### src/rtl/bus_timer_if.sv
// bus_timer_if -- request/grant bus between an LSU and a memory-mapped peripheral.
//
// Signals:
//   i_BUS_ADDR  [31:0]  byte address from the requester
//   i_BUS_WDATA [31:0]  write data, already placed in its byte lanes
//   i_BUS_WE            write strobe
//   i_BUS_RE            read strobe
//   i_BUS_HB    [1:0]   access size: 00 byte, 01 half, 1x word
//   i_BUS_REQ           request, held until the requester samples grant
//   o_BUS_GNT           completion grant
//   o_BUS_RDATA [31:0]  read data, zero whenever grant is low (bus is OR-combined)
//
// Modports: master (requester side), slave (peripheral side).
interface bus_timer_if;
    logic [31:0] i_BUS_ADDR;
    logic [31:0] i_BUS_WDATA;
    logic        i_BUS_WE;
    logic        i_BUS_RE;
    logic [1:0]  i_BUS_HB;
    logic        i_BUS_REQ;
    logic        o_BUS_GNT;
    logic [31:0] o_BUS_RDATA;

    modport master (
        output i_BUS_ADDR, i_BUS_WDATA, i_BUS_WE, i_BUS_RE, i_BUS_HB, i_BUS_REQ,
        input  o_BUS_GNT, o_BUS_RDATA
    );

    modport slave (
        input  i_BUS_ADDR, i_BUS_WDATA, i_BUS_WE, i_BUS_RE, i_BUS_HB, i_BUS_REQ,
        output o_BUS_GNT, o_BUS_RDATA
    );
endinterface

### src/rtl/bus_timer.sv
// bus_timer -- memory-mapped prescaled timer with compare match and level interrupt.
//
// Ports:
//   i_CLK   single clock, all state on its rising edge
//   i_RST   synchronous active-high reset
//   bus     bus_timer_if.slave register access port (2-cycle request/grant)
//   o_IRQ   level interrupt = MATCH & IRQ_EN, driven straight from a flop
//
// Register window (32 bytes at BASE_ADDR, offset = addr[4:2]):
//   0 CTRL     {AUTO_RELOAD, IRQ_EN, EN}
//   1 PRESCALE [15:0]
//   2 COUNT    [31:0]
//   3 COMPARE  [31:0]
//   4 STATUS   {MATCH}, write 1 to clear
//   5-7        read as zero, writes ignored
module bus_timer #(
    parameter logic [31:0] BASE_ADDR = 32'h8000_0000
) (
    input  logic       i_CLK,
    input  logic       i_RST,
    bus_timer_if.slave bus,
    output logic       o_IRQ
);

    localparam logic [2:0] OFF_CTRL     = 3'd0;
    localparam logic [2:0] OFF_PRESCALE = 3'd1;
    localparam logic [2:0] OFF_COUNT    = 3'd2;
    localparam logic [2:0] OFF_COMPARE  = 3'd3;
    localparam logic [2:0] OFF_STATUS   = 3'd4;

    typedef enum logic {
        IDLE = 1'b0,
        ACK  = 1'b1
    } state_t;

    state_t      state_q, state_d;
    logic [2:0]  ctrl_q, ctrl_d;          // {AUTO_RELOAD, IRQ_EN, EN}
    logic [15:0] prescale_q, prescale_d;
    logic [31:0] count_q, count_d;
    logic [31:0] compare_q, compare_d;
    logic        match_q, match_d;
    logic [15:0] pc_q, pc_d;
    logic [31:0] rdata_q, rdata_d;
    logic        irq_q, irq_d;

    logic        sel;
    logic        accept;
    logic        wr;
    logic [2:0]  offset;
    logic [3:0]  be;
    logic [31:0] wmask;
    logic [31:0] rd_val;
    logic [31:0] merged;
    logic        tick;

    assign offset = bus.i_BUS_ADDR[4:2];

    // Byte lane enables; an all-zero result means the access is misaligned
    // and the write is dropped (grant is still issued).
    always_comb begin
        be = 4'b0000;
        case (bus.i_BUS_HB)
            2'b00: be = 4'b0001 << bus.i_BUS_ADDR[1:0];
            2'b01: begin
                if (!bus.i_BUS_ADDR[0]) begin
                    be = bus.i_BUS_ADDR[1] ? 4'b1100 : 4'b0011;
                end
            end
            default: begin
                if (bus.i_BUS_ADDR[1:0] == 2'b00) begin
                    be = 4'b1111;
                end
            end
        endcase
    end

    generate
        for (genvar gi = 0; gi < 4; gi++) begin : g_wmask
            assign wmask[gi*8 +: 8] = {8{be[gi]}};
        end
    endgenerate

    // Current register value at the addressed offset, unused bits zero.
    always_comb begin
        rd_val = 32'b0;
        case (offset)
            OFF_CTRL:     rd_val = {29'b0, ctrl_q};
            OFF_PRESCALE: rd_val = {16'b0, prescale_q};
            OFF_COUNT:    rd_val = count_q;
            OFF_COMPARE:  rd_val = compare_q;
            OFF_STATUS:   rd_val = {31'b0, match_q};
            default:      rd_val = 32'b0;
        endcase
    end

    // Partial writes merge into the current value; narrower registers simply
    // keep the low bits of the merge.
    assign merged = (rd_val & ~wmask) | (bus.i_BUS_WDATA & wmask);

    assign sel    = bus.i_BUS_REQ
                  && (bus.i_BUS_ADDR[31:5] == BASE_ADDR[31:5])
                  && (bus.i_BUS_WE || bus.i_BUS_RE);
    assign accept = (state_q == IDLE) && sel;
    assign wr     = accept && bus.i_BUS_WE && (be != 4'b0000);
    assign tick   = ctrl_q[0] && (pc_q == prescale_q);

    always_comb begin
        state_d    = state_q;
        ctrl_d     = ctrl_q;
        prescale_d = prescale_q;
        count_d    = count_q;
        compare_d  = compare_q;
        match_d    = match_q;
        pc_d       = pc_q;
        rdata_d    = 32'b0;

        case (state_q)
            IDLE: begin
                if (accept) begin
                    state_d = ACK;
                    rdata_d = rd_val;   // pre-write value
                end
            end
            ACK:     state_d = IDLE;
            default: state_d = IDLE;
        endcase

        // Timer datapath; bus writes below override it in the same cycle.
        if (ctrl_q[0]) begin
            pc_d = tick ? 16'd0 : pc_q + 16'd1;
        end
        if (tick) begin
            count_d = (count_q == compare_q && ctrl_q[2]) ? 32'd0 : count_q + 32'd1;
        end

        if (wr) begin
            case (offset)
                OFF_CTRL: ctrl_d = merged[2:0];
                OFF_PRESCALE: begin
                    prescale_d = merged[15:0];
                    pc_d       = 16'd0;
                end
                OFF_COUNT:   count_d   = merged;
                OFF_COMPARE: compare_d = merged;
                OFF_STATUS: begin
                    if (be[0] && bus.i_BUS_WDATA[0]) begin
                        match_d = 1'b0;
                    end
                end
                default: ;
            endcase
        end

        // Set has priority over a simultaneous write-1-to-clear.
        if (tick && count_q == compare_q) begin
            match_d = 1'b1;
        end

        // Computed from next-state values so o_IRQ tracks MATCH & IRQ_EN
        // in the same cycle while still coming from a flop.
        irq_d = match_d & ctrl_d[1];
    end

    always_ff @(posedge i_CLK) begin
        if (i_RST) begin
            state_q    <= IDLE;
            ctrl_q     <= 3'b0;
            prescale_q <= 16'b0;
            count_q    <= 32'b0;
            compare_q  <= 32'b0;
            match_q    <= 1'b0;
            pc_q       <= 16'b0;
            rdata_q    <= 32'b0;
            irq_q      <= 1'b0;
        end else begin
            state_q    <= state_d;
            ctrl_q     <= ctrl_d;
            prescale_q <= prescale_d;
            count_q    <= count_d;
            compare_q  <= compare_d;
            match_q    <= match_d;
            pc_q       <= pc_d;
            rdata_q    <= rdata_d;
            irq_q      <= irq_d;
        end
    end

    assign bus.o_BUS_GNT   = (state_q == ACK);
    assign bus.o_BUS_RDATA = rdata_q & {32{state_q == ACK}};
    assign o_IRQ           = irq_q;

endmodule

### src/flat_wrapper.sv
// flat-port wrapper written by rule: the top's interface ports become plain ports
module bus_timer_flat 
#(
    parameter logic [31:0] BASE_ADDR = 32'h8000_0000
)
  (i_CLK, i_RST, o_IRQ, bus_i_BUS_ADDR, bus_i_BUS_WDATA, bus_i_BUS_WE, bus_i_BUS_RE, bus_i_BUS_HB, bus_i_BUS_REQ, bus_o_BUS_GNT, bus_o_BUS_RDATA);
  bus_timer_if bus_i ();
  input  logic i_CLK;
  input  logic i_RST;
  output logic o_IRQ;
  input wire logic [$bits(bus_i.i_BUS_ADDR)-1:0] bus_i_BUS_ADDR;
  input wire logic [$bits(bus_i.i_BUS_WDATA)-1:0] bus_i_BUS_WDATA;
  input wire logic [$bits(bus_i.i_BUS_WE)-1:0] bus_i_BUS_WE;
  input wire logic [$bits(bus_i.i_BUS_RE)-1:0] bus_i_BUS_RE;
  input wire logic [$bits(bus_i.i_BUS_HB)-1:0] bus_i_BUS_HB;
  input wire logic [$bits(bus_i.i_BUS_REQ)-1:0] bus_i_BUS_REQ;
  output wire logic [$bits(bus_i.o_BUS_GNT)-1:0] bus_o_BUS_GNT;
  output wire logic [$bits(bus_i.o_BUS_RDATA)-1:0] bus_o_BUS_RDATA;
  assign bus_i.i_BUS_ADDR = bus_i_BUS_ADDR;
  assign bus_i.i_BUS_WDATA = bus_i_BUS_WDATA;
  assign bus_i.i_BUS_WE = bus_i_BUS_WE;
  assign bus_i.i_BUS_RE = bus_i_BUS_RE;
  assign bus_i.i_BUS_HB = bus_i_BUS_HB;
  assign bus_i.i_BUS_REQ = bus_i_BUS_REQ;
  assign bus_o_BUS_GNT = bus_i.o_BUS_GNT;
  assign bus_o_BUS_RDATA = bus_i.o_BUS_RDATA;
  bus_timer #(.BASE_ADDR(BASE_ADDR)) u_core (.i_CLK(i_CLK), .i_RST(i_RST), .bus(bus_i), .o_IRQ(o_IRQ));
endmodule
### config.mk
export PLATFORM = asap7
export DESIGN_NAME = bus_timer_flat
export DESIGN_NICKNAME = d
export VERILOG_FILES = /design/src/rtl/bus_timer_if.sv /design/src/rtl/bus_timer.sv /design/src/flat_wrapper.sv
export SDC_FILE = /design/constraint.sdc
export NUM_CORES = 1
export LEC_CHECK = 0
export BUFFER_PORTS_ARGS = -buffer_cell BUFx2_ASAP7_75t_R
export CORE_AREA = 1 1 18.9 19.1
export CORNER = BC
export CTS_CLUSTER_SIZE = 12
export DETAILED_ROUTE_END_ITERATION = 7
export DIE_AREA = 0 0 19.9 20.1
export SLEW_MARGIN = 20
export SYNTH_ARGS = -nofsm -noshare
export SYNTH_HDL_FRONTEND = slang
export SYNTH_SLANG_ARGS = --single-unit
### constraint.sdc
# times in ps, capacitances in fF
create_clock -name i_CLK -period 300 [get_ports i_CLK]
set_input_delay 45 -clock i_CLK [delete_from_list [all_inputs] [get_ports i_CLK]]
set_output_delay 45 -clock i_CLK [all_outputs]
set_load 1 [all_outputs]
# After elaboration in Yosys (flattened, before gate mapping)
# Index checks and enable logic that the tools add are counted.
word_totals:
  register_bits: 134
  out_inout_bits: 34
  word_cells: 68
classes:
  add_sub_neg: 2
  n_eq_ne: 8
  shift: 1
  mux: 21
  n_bitwise: 8
  n_reduce_logical: 18
op_table:
  columns: ["op", "n"]
  rows:
  - ["one-hot mux 32 bit (5 select lines)", 1]
  - ["2-to-1 mux 32 bit", 4]
  - ["bitwise AND 32 bit", 3]
  - ["2-to-1 mux 16 bit", 4]
  - ["adder 32 x 1 -> 32 bit, second input constant", 1]
  - ["== test 32 bit", 1]
  - ["NOT 32 bit", 1]
  - ["OR 32 bit", 1]
  - ["== test 27 bit, second input constant", 1]
  - ["adder 16 x 1 -> 16 bit, second input constant", 1]
  - ["== test 16 bit", 1]
  - ["2-to-1 mux 4 bit", 3]
  - ["logical AND 1 bit", 9]
  - ["one-hot mux 4 bit (2 select lines)", 1]
  - ["== test 3 x 2 -> 1 bit, second input constant", 2]
  - ["AND reduction 2 bit", 3]
  - ["2-to-1 mux 1 bit", 5]
  - ["logical NOT 2 bit", 2]
  - ["2-to-1 mux 2 bit", 2]
  - ["nonzero test 4 bit", 1]
  - ["left shift 1 x 2 -> 4 bit, first input constant", 1]
  - ["== test 3 x 1 -> 1 bit, second input constant", 1]
  - ["== test 3 bit, second input constant", 1]
  - ["logical NOT 3 bit", 1]
  - ["other kinds (6)", 7]

# Depth between registers and ports, before layout
# Gate-level depths: netlist of run 1.
depth:
  ltp_word: 9
  ltp_mapped: 9

# Least setup slack after synthesis of run 1
# Ideal clock, no wire load.
synth_path:
  path_kind: "register -> register"
  from: "reg u_core.ctrl_q[0]"
  to: "reg u_core.pc_q[15]"
  t_arrival_ps: 264.7
  required_ps: 285.0
  slack_ps: 20.2
  path_stages_with_launch: 8
  period_less_slack_ps: 279.8
  path_cell_list: "DFFHQNx1 -> OR4x1 -> OR5x1 -> OR5x1 -> OR2x2 -> OR4x1 -> XOR2x2 -> AND2x2"
synth_via:
  elab_chain_cells: 5
synth_lines:
  columns: ["item", "line", "rtl"]
  rows:
  - ["start: declaration", "bus_timer.sv:37", "logic [2:0] ctrl_q, ctrl_d;"]
  - ["start signal: assignment", "bus_timer.sv:177", "ctrl_q <= ctrl_d;"]
  - ["logical AND 1 bit", "bus_timer.sv:105", "assign tick = ctrl_q[0] && (pc_q == prescale_q);"]
  - ["2-to-1 mux 16 bit", "bus_timer.sv:130", "pc_d = tick ? 16'd0 : pc_q + 16'd1;"]
  - ["2-to-1 mux 16 bit *", "bus_timer.sv:129", "if (ctrl_q[0]) begin"]
  - ["2-to-1 mux 16 bit", "bus_timer.sv:137", "case (offset)"]
  - ["2-to-1 mux 16 bit *", "bus_timer.sv:136", "if (wr) begin"]
  - ["end signal: assignment", "bus_timer.sv:182", "pc_q <= pc_d;"]
  - ["end: declaration", "bus_timer.sv:42", "logic [15:0] pc_q, pc_d;"]
# Mark *: on every way between the ends. The rest lies on a longest branch, timed or not.
# A chain may end at the register's enable or synchronous reset.

# Final worst setup path of run 1
# Ends and elaborated chain as after synthesis.

==> impl_metrics.json, run 1 <==
{
  "status": "finished clean",
  "max_slew_margin": 0.679,
  "worstSetupPathType": "flop to flop",
  "n_antenna_cell": 0,
  "drive_above_1_share": 0.445,
  "max-cap-violations": 0,
  "reg2reg_depth": 7,
  "place_ws_ps": 12.4,
  "hp-class": "input pin to flop",
  "cts_max_path_buffers": 2,
  "fin_util": 0.398,
  "critPathTopFamily": "simple AND/OR/NAND/NOR gates",
  "drcViolationCount": 0,
  "avgSynthCellArea_um2": 0.131,
  "place_congestion": 0.551,
  "crit_path_top_delay_cell": "OR5x1",
  "gr-total-overflow": 0,
  "cpPeakStageDelay_ps": 45,
  "finalSetupTns_ps": 0,
  "start_util": 0.345,
  "synth_xor_area_frac": 0.0906,
  "area_growth_syn_to_layout_pct": 15.4,
  "drv_slew": 0,
  "die_h_um": 20.1,
  "core_area_um2": 319,
  "postPlaceCellArea_um2": 120,
  "num_rows": 66,
  "postCtsHoldBufs": 0,
  "hpwl_mm": 1.98,
  "min_period_ps": 268,
  "synth_nets": 912,
  "worstSetupStartpointType": "flop",
  "crit_cells": 7,
  "finalNonFillerCells": 1082,
  "viasPerCell": 7.47,
  "synthAdderAreaFrac": 0,
  "final_common_cell": "DFFHQNx1",
  "post-route-period-util": 0.892,
  "startpoint": "u_core.ctrl_q[0]$_SDFFE_PP0P_",
  "cp_num_buf_inv": 0,
  "synthDistinctLibCells": 36,
  "ioPinCount": 105,
  "clk_pin_slew_ps": 14,
  "fin_ws_ps": 32.3,
  "port_buffers": 104,
  "design_area_um2": 127,
  "crit_path_end": "u_core.pc_q[15]$_SDFF_PP0_",
  "ant_nets": 0,
  "rsz0062_at_grt": "no",
  "finalSetupViolations": 0,
  "ys_warn_count": 1,
  "numClockSinks": 134,
  "power.leakage_nw": 86.2,
  "grt_pass1_vias": 7092,
  "synth_compound_area_frac": 0.209,
  "syn_inst": 841,
  "grt_util_all_layers": 0.0800,
  "p_per_area_nw_per_um2": 13400,
  "dieArea_um2": 400,
  "finalHoldViolCount": 0,
  "cts_max_level": 4,
  "netlist_top_cells_area": "DFFHQNx1 36%, XNOR2x2 7.9%, NAND2x1 7.3%",
  "yosys.area_share.simple": 0.287,
  "dpl.cell_count": 1051,
  "r2r_slack_ps": 32,
  "wl_per_cell_um": 2.45,
  "netlist.area_leader.share": 0.356,
  "seq_area_frac_synth": 0.356,
  "dr.first_iter.drc_count": 152,
  "grt_max_degree": 33,
  "syn_area_um2": 110,
  "via_count": 8079,
  "cts_tree": "built",
  "layout_common_cells": "134 x DFFHQNx1, 104 x BUFx2, 92 x NAND2x1, 68 x AND2x2, 65 x OA211x2",
  "postRouteWirelength_mm": 2.65,
  "cp_cell_sequence": "OR4x1, OR5x1, OR5x1, OR2x2, OR4x1, XOR2x2, AND2x2",
  "finalPower_mw": 1.70,
  "worstPathRequired_ps": 354,
  "cp-end-kind": "flop",
  "grt_pass1_wl_mm": 3.95,
  "drtPass1Iterations": 5,
  "ys_ff_latch": 134,
  "timing.fmax_mhz": 3740,
  "cts_resized": 0,
  "reg2reg_from": "u_core.ctrl_q[0]$_SDFFE_PP0P_",
  "clkLatencyLatePin_ps": 64,
  "synth_top_area_cell": "DFFHQNx1",
  "crit-reg2reg-capture": "u_core.pc_q[15]$_SDFF_PP0_",
  "worstMarginPinSlew_ps": 103,
  "skew_ps": 4.82,
  "ir_drop_mv": 4.40,
  "critical_path.max_fanout": 5,
  "arrival_ps": 322,
  "hold_slack_ps": 3.13,
  "fin_nets": 1009,
  "fp.dieW_um": 19.9,
  "synth_comb_area_leader": "simple AND/OR/NAND/NOR gates",
  "ctsRootBufferMaster": "BUFx4",
  "cts_buffers": 17,
  "postCtsSetupBuffers": 0
}
==> report_power, final <==
part	switching, mW	internal, mW	leakage, nW
logic	0.0591	0.0451	57.6
registers	0.000000000147	0.674	22.1
clock network	0.298	0.620	6.54
total	0.358	1.34	86.2
==> cell usage after synthesis, drive strengths merged <==
cell and count:
OR4 19, AO32 22, NAND2 92, AND3 27, NAND3 1, DFFHQN 134, AND2 68, OR2 16
OA31 1, AOI22 3, AOI21 3, NOR3 5, OR3 30, XNOR2 54, INV 41, OAI21 12
OR5 7, BUF 60, XOR2 8, AND5 3, OA222 1, OA211 65, AO221 1, NOR2 63
AND4 15, AO31 3, AO22 6, AO21 32, OAI22 13, OA22 5, OA21 31
==> flip-flops by register name (all words and copies together), names as in the netlist <==
| register | cells |
|---|---|
| u_core.compare_q | 32 |
| u_core.count_q | 32 |
| u_core.rdata_q | 32 |
| u_core.pc_q | 16 |
| u_core.prescale_q | 16 |
| u_core.ctrl_q | 3 |
| u_core.bus.o_BUS_GNT | 1 |
| u_core.match_q | 1 |
| u_core.o_IRQ | 1 |
==> how the worst min path moves through the flow <==
stage                                from                          end  cells past startpoint
6_report                            i_RST  u_core.ctrl_q[1]$_SDFF_PP0_                      2
5_1_grt                             i_RST  u_core.ctrl_q[1]$_SDFF_PP0_                      2
4_1_cts                             i_RST  u_core.ctrl_q[1]$_SDFF_PP0_                      2
3_5_place_dp   u_core.pc_q[14]$_SDFF_PP0_   u_core.pc_q[14]$_SDFF_PP0_                      2
3_3_place_gp   u_core.pc_q[14]$_SDFF_PP0_   u_core.pc_q[14]$_SDFF_PP0_                      2
2_1_floorplan  u_core.pc_q[14]$_SDFF_PP0_   u_core.pc_q[14]$_SDFF_PP0_                      2
==> worst reg2reg max path: cells and delay by family (launching register included) <==
family           cells  stage delay (ps)
flip-flops           1               39
AND/OR/NAND/NOR      6              194
XOR/XNOR             1               26
==> layout make-up <==
class	instances	area [um2]
well taps	132	3.85
clock inverters	4	0.365
flip-flops and latches	134	39.1
inverters	41	1.81
multi-input cells	606	64.4
fillers	1561	192
repair buffers	138	10.8
clock buffers	27	6.40
==> routing by layer <==
layer | global-route usage | wire [um]
M3 | 0.150 | 1220
M7 | 0 | 0
M6 | 0 | 0
M4 | 0.0254 | 260
M5 | 0.0219 | 68
M2 | 0.195 | 1100
==> logic make-up after synthesis <==
| group | after synthesis |
|---|---|
| AOI/OAI and AO/OA | 198 |
| buffers and inverters | 101 |
| DFF | 134 |
| xor gates and xnor gates | 62 |
| and+or+nand+nor | 346 |
No activity file was read; power rests on OpenSTA's default activity.
==> run 2: changes to the inputs <==
Settings changed: ABC_AREA from default to 1, CORE_AREA 1 1 18.9 19.1 to 1 1 20.6 20.8, DIE_AREA 0 0 19.9 20.1 to 0 0 21.6 21.8, RECOVER_POWER from default to 50.
==> impl_metrics.json, run 2 <==
{
  "via_count": 9051,
  "port_buffers": 104,
  "num_rows": 73,
  "min_period_ps": 274,
  "ys_async_sr_fraction": 0,
  "synth_common_cells": "237 x NOR2x1, 136 x NAND2x1, 134 x DFFHQNx1",
  "rsz0062_at_grt": "no",
  "skew_ps": 5.99,
  "worstPathRequired_ps": 349,
  "finalNonFillerCells": 1364,
  "power.leakage_nw": 92.1,
  "cts_buffers": 17,
  "cpPeakStageDelay_ps": 55,
  "grt_pass1_vias": 8661,
  "syn_area_um2": 132,
  "post-route-period-util": 0.912,
  "worstMarginPinSlew_ps": 157,
  "drt-m2-wl_mm": 1.18,
  "ir_drop_mv": 4.99,
  "gr-total-overflow": 0,
  "cp_common_cell": "NOR2x1",
  "critical_path.max_fanout": 39,
  "crit_path_top_delay_cell": "DFFHQNx1",
  "dpl.cell_count": 1332,
  "cts_tree": "built",
  "start_util": 0.343,
  "finalSetupViolations": 0,
  "n_antenna_cell": 0,
  "cp-end-kind": "flop",
  "critPathTopFamily": "simple AND/OR/NAND/NOR gates",
  "grt_pass1_wl_mm": 4.57,
  "hp-class": "input pin to flop",
  "wl_m3_mm": 1.48,
  "dr.first_iter.drc_count": 139,
  "clkLatencyLatePin_ps": 66,
  "yosysMostFrequentCell": "NOR2x1",
  "finalSetupTns_ps": 0,
  "ys_ff_latch": 134,
  "place_congestion": 0.548,
  "cts_max_level": 4,
  "postCtsSetupBuffers": 0,
  "postCtsHoldBufs": 0,
  "max-cap-violations": 0,
  "m4_length_um": 217,
  "synth_top_area_cell": "DFFHQNx1",
  "dieArea_um2": 471,
  "top_regs": "u_core.compare_q x32, u_core.count_q x32, u_core.rdata_q x32",
  "grt_util_all_layers": 0.0776,
  "cts_resized": 0,
  "postRouteWirelength_mm": 2.93,
  "ant_nets": 0,
  "final_common_cell": "NOR2x1",
  "timing.fmax_mhz": 3650,
  "clk_pin_slew_ps": 13,
  "drtPass1Iterations": 4,
  "numClockSinks": 134,
  "netlist.area_leader.share": 0.296,
  "core_area_um2": 385,
  "fp.dieW_um": 21.6,
  "top_layer": "M5",
  "drcViolationCount": 0,
  "worstSetupStartpointType": "flop",
  "seq_area_frac_synth": 0.296,
  "netlist_top_cells_area": "DFFHQNx1 30%, NOR2x1 16%, AOI21x1 9.5%",
  "fin_nets": 1276,
  "cp_cell_sequence": "XOR2x1, NOR2x1, NAND2x1, NOR2x2, NAND2x2, NOR2x1, BUFx6f, AND2x2, NOR2x1, NAND2x1, AOI21x1",
  "hold_slack_ps": 12.4,
  "area_growth_syn_to_layout_pct": 11.8,
  "p_per_area_nw_per_um2": 10900,
  "synth_nets": 1183,
  "synth_flop_cell": "DFFHQNx1",
  "ys_warn_count": 1,
  "syn_inst": 1112,
  "drive_above_1_share": 0.273,
  "drv_slew": 0,
  "ioPinCount": 105,
  "avgSynthCellArea_um2": 0.119,
  "max_slew_margin": 0.511,
  "grt_max_degree": 55,
  "ctsRootBufferMaster": "BUFx4",
  "cts_max_path_buffers": 2,
  "die_h_um": 21.8,
  "arrival_ps": 323,
  "worstSetupPathType": "flop to flop",
  "finalHoldViolCount": 0,
  "synthDistinctLibCells": 34,
  "status": "finished clean",
  "place_ws_ps": 38.4,
  "cp_num_buf_inv": 1,
  "fin_ws_ps": 26.4,
  "wl_per_cell_um": 2.15,
  "viasPerCell": 6.64,
  "hpwl_mm": 2.24,
  "layout_common_cells": "237 x NOR2x1, 136 x NAND2x1, 134 x DFFHQNx1, 120 x INVx1, 114 x BUFx2"
}
-- run 2: cell types whose count changed after synthesis, moves of 44 or more --
cell,before,now
AOI21x1,3,107
INVx1,40,119
NAND2x1,92,136
NOR2x1,63,237
OA211x2,65,0
XNOR2x2,54,4
-- run 2: final cells by class --
| cell class | instances | area (um2) |
|---|---|---|
| sequential | 134 | 39.1 |
| timing repair buffer | 128 | 9.80 |
| clock buffer | 25 | 5.41 |
| multi-input combinational | 802 | 83.0 |
| tap | 146 | 4.26 |
| clock inverter | 7 | 0.583 |
| fill | 1906 | 238 |
| inverter | 122 | 5.37 |
-- run 2: kinds of logic after synthesis --
group | after synthesis | synth area share
AO/OA/AOI/OAI | 221 | 0.195
XOR/XNOR | 57 | 0.0697
buffers and inverters | 176 | 0.0750
AND/OR/NAND/NOR | 524 | 0.364
flip-flops | 134 | 0.296
-- run 2: final timing paths --
path                                 startpoint                                 end  slack [ps]  cells past startpoint
min                         bus_i_BUS_WDATA[24]   u_core.compare_q[24]$_SDFFE_PP0P_          12                      4
max reg2reg           u_core.pc_q[3]$_SDFF_PP0_        u_core.count_q[5]$_SDFF_PP0_          26                     11
min reg2reg  u_core.prescale_q[15]$_SDFFE_PP0P_  u_core.prescale_q[15]$_SDFFE_PP0P_          41                      1
max                   u_core.pc_q[3]$_SDFF_PP0_        u_core.count_q[5]$_SDFF_PP0_          26                     11
-- run 2: power breakdown --
part | switching, mW | internal (mW)
combinational | 0.0713 | 0.0375
clock | 0.303 | 0.523
sequential | 0.0000000000952 | 0.674
-- run 2: stage by stage --
stage                      util  power (mW)  area, um2
after floorplan               -       0.768        132
after global placement    0.368       0.804        142
after detailed placement  0.368       0.805        142
after CTS                 0.383        1.62        148
after global routing      0.383        1.64        147
final                     0.383        1.61        147
-- run 2: routing by layer --
metal / global-route usage / vias up
M7: 0 / -
M6: 0 / 0
M5: 0.0163 / 0
M4: 0.0229 / 75
M3: 0.162 / 359
M2: 0.175 / 4894
M1: - / 3723
-- run 2: worst register-to-register path, stage delays in order, from the launching register on --
cell and delay (ps):
DFFHQNx1 55, XOR2x1 22, NOR2x1 12, NAND2x1 13
NOR2x2 14, NAND2x2 11, NOR2x1 21, BUFx6f 33
AND2x2 49, NOR2x1 9, NAND2x1 8, AOI21x1 10
==> run 3: changes to the inputs <==
Settings changed: CELL_PAD_IN_SITES_DETAIL_PLACEMENT from default to 1, CELL_PAD_IN_SITES_GLOBAL_PLACEMENT from default to 1, PLACE_DENSITY_LB_ADDON from default to 0.1.
==> impl_metrics.json, run 3 (synthesis results as in run 2) <==
{
  "cp-end-kind": "flop",
  "clk_pin_slew_ps": 14,
  "drtPass1Iterations": 3,
  "max-cap-violations": 0,
  "core_area_um2": 385,
  "power.leakage_nw": 92.0,
  "ir_drop_mv": 3.69,
  "cts_max_level": 4,
  "critical_path.max_fanout": 18,
  "regArea_um2": 39.1,
  "cts_resized": 0,
  "num_rows": 73,
  "worstSetupStartpointType": "flop",
  "start_util": 0.343,
  "timing.fmax_mhz": 3720,
  "via_count": 8987,
  "cts_buffers": 17,
  "fin_ws_ps": 31.1,
  "area_growth_syn_to_layout_pct": 11.7,
  "hp-class": "input pin to flop",
  "ant_nets": 0,
  "finalSetupViolations": 0,
  "p_sw_frac": 0.242,
  "ctsRootBufferMaster": "BUFx4",
  "cts_max_path_buffers": 2,
  "wl_per_cell_um": 2.31,
  "postRouteWirelength_mm": 3.16,
  "finalSetupTns_ps": 0,
  "layout_common_cells": "237 x NOR2x1, 136 x NAND2x1, 134 x DFFHQNx1, 120 x INVx1, 111 x BUFx2",
  "status": "finished clean",
  "grt_max_degree": 31,
  "grt_pass1_vias": 8946,
  "final_common_cell": "NOR2x1",
  "grt_util_all_layers": 0.0830,
  "place_congestion": 0.563,
  "holdPathStages": 4,
  "min_period_ps": 269,
  "n_antenna_cell": 0,
  "reg2reg_depth": 11,
  "hold_slack_ps": 11.7,
  "multi_input_comb_area_um2": 82.9,
  "rsz0062_at_grt": "no",
  "finalPower_mw": 1.55,
  "hpwl_mm": 2.47,
  "finalNonFillerCells": 1369,
  "drv_slew": 0,
  "port_buffers": 104,
  "seqPwrFrac": 0.434,
  "clkLatencyLatePin_ps": 65,
  "finalHoldViolCount": 0,
  "cts_tree": "built",
  "post-route-period-util": 0.896,
  "ioPinCount": 105,
  "power_frac_comb": 0.070,
  "postCtsSetupBuffers": 0,
  "worstSetupPathType": "flop to flop",
  "worstPathRequired_ps": 349,
  "arrival_ps": 318,
  "dieArea_um2": 471,
  "pwr-share-clk": 0.495,
  "place_ws_ps": 31.8,
  "dpl.cell_count": 1337,
  "fin_util": 0.382,
  "internal_power_mw": 1.18,
  "skew_ps": 4.32,
  "fin_nets": 1281,
  "fp.dieW_um": 21.6,
  "fill_cells": 2420,
  "die_h_um": 21.8,
  "net-switching-power_uw": 375,
  "drive_above_1_share": 0.276,
  "viasPerCell": 6.56,
  "drcViolationCount": 0,
  "dr.first_iter.drc_count": 97,
  "worstMarginPinSlew_ps": 165,
  "p_per_area_nw_per_um2": 10500,
  "max_slew_margin": 0.486,
  "numClockSinks": 134,
  "grt_pass1_wl_mm": 4.86,
  "top_regs": "u_core.compare_q x32, u_core.count_q x32, u_core.rdata_q x32",
  "gr-total-overflow": 0,
  "postPlaceCellArea_um2": 142,
  "design_area_um2": 147,
  "postCtsHoldBufs": 0
}
-- run 3: cell types whose count changed in the layout (fill, tap and decap cells not counted), sizes merged --
| cell | delta |
|---|---|
| BUF | +4 |
| INV | +1 |
-- run 3: power by group through the flow --
stage	Sequential, mW	Combinational, mW	Clock (mW)
floorplan	0.696	0.0724	0
global placement	0.696	0.111	0
detailed placement	0.696	0.111	0
CTS	0.674	0.111	0.782
global route	0.673	0.115	0.804
finish	0.674	0.109	0.769
-- run 3: layer usage --
metal / part of all wire / vias up / wire length, um / track usage
M6: 0 / 0 / 0 / 0
M1: - / 3731 / - / -
M5: 0.018 / 0 / 56 / 0.0179
M3: 0.46 / 257 / 1470 / 0.161
M4: 0.050 / 51 / 158 / 0.0199
M2: 0.47 / 4948 / 1480 / 0.205
M7: 0 / - / 0 / 0
-- run 3: critical path, cell delays in order, from the launching register on --
cell and delay, ps:
DFFHQNx1 55, XOR2x1 22, NOR2x1 13, NAND2x1 13, NOR2x2 14, NAND2x2 9
NOR2x1 37, BUFx6f 34, AND2x2 22, NOR2x1 9, NAND2x1 8, AOI21x1 9
-- run 3: layout make-up --
cell class	count	area share
multi-input combinational	802	0.563
inverter	122	0.0364
timing repair buffer	133	0.0692
tap	146	0.0289
sequential	134	0.265
clock inverter	8	0.00455
clock buffer	24	0.0329
-- run 3: path summary, 6_finish.rpt --
kind | startpoint | end | slack (ps)
setup / recovery | u_core.pc_q[3]$_SDFF_PP0_ | u_core.count_q[27]$_SDFF_PP0_ | 31
hold reg to reg | u_core.prescale_q[15]$_SDFFE_PP0P_ | u_core.prescale_q[15]$_SDFFE_PP0P_ | 41
hold / removal | bus_i_BUS_WDATA[29] | u_core.count_q[29]$_SDFF_PP0_ | 12
setup reg to reg | u_core.pc_q[3]$_SDFF_PP0_ | u_core.count_q[27]$_SDFF_PP0_ | 31
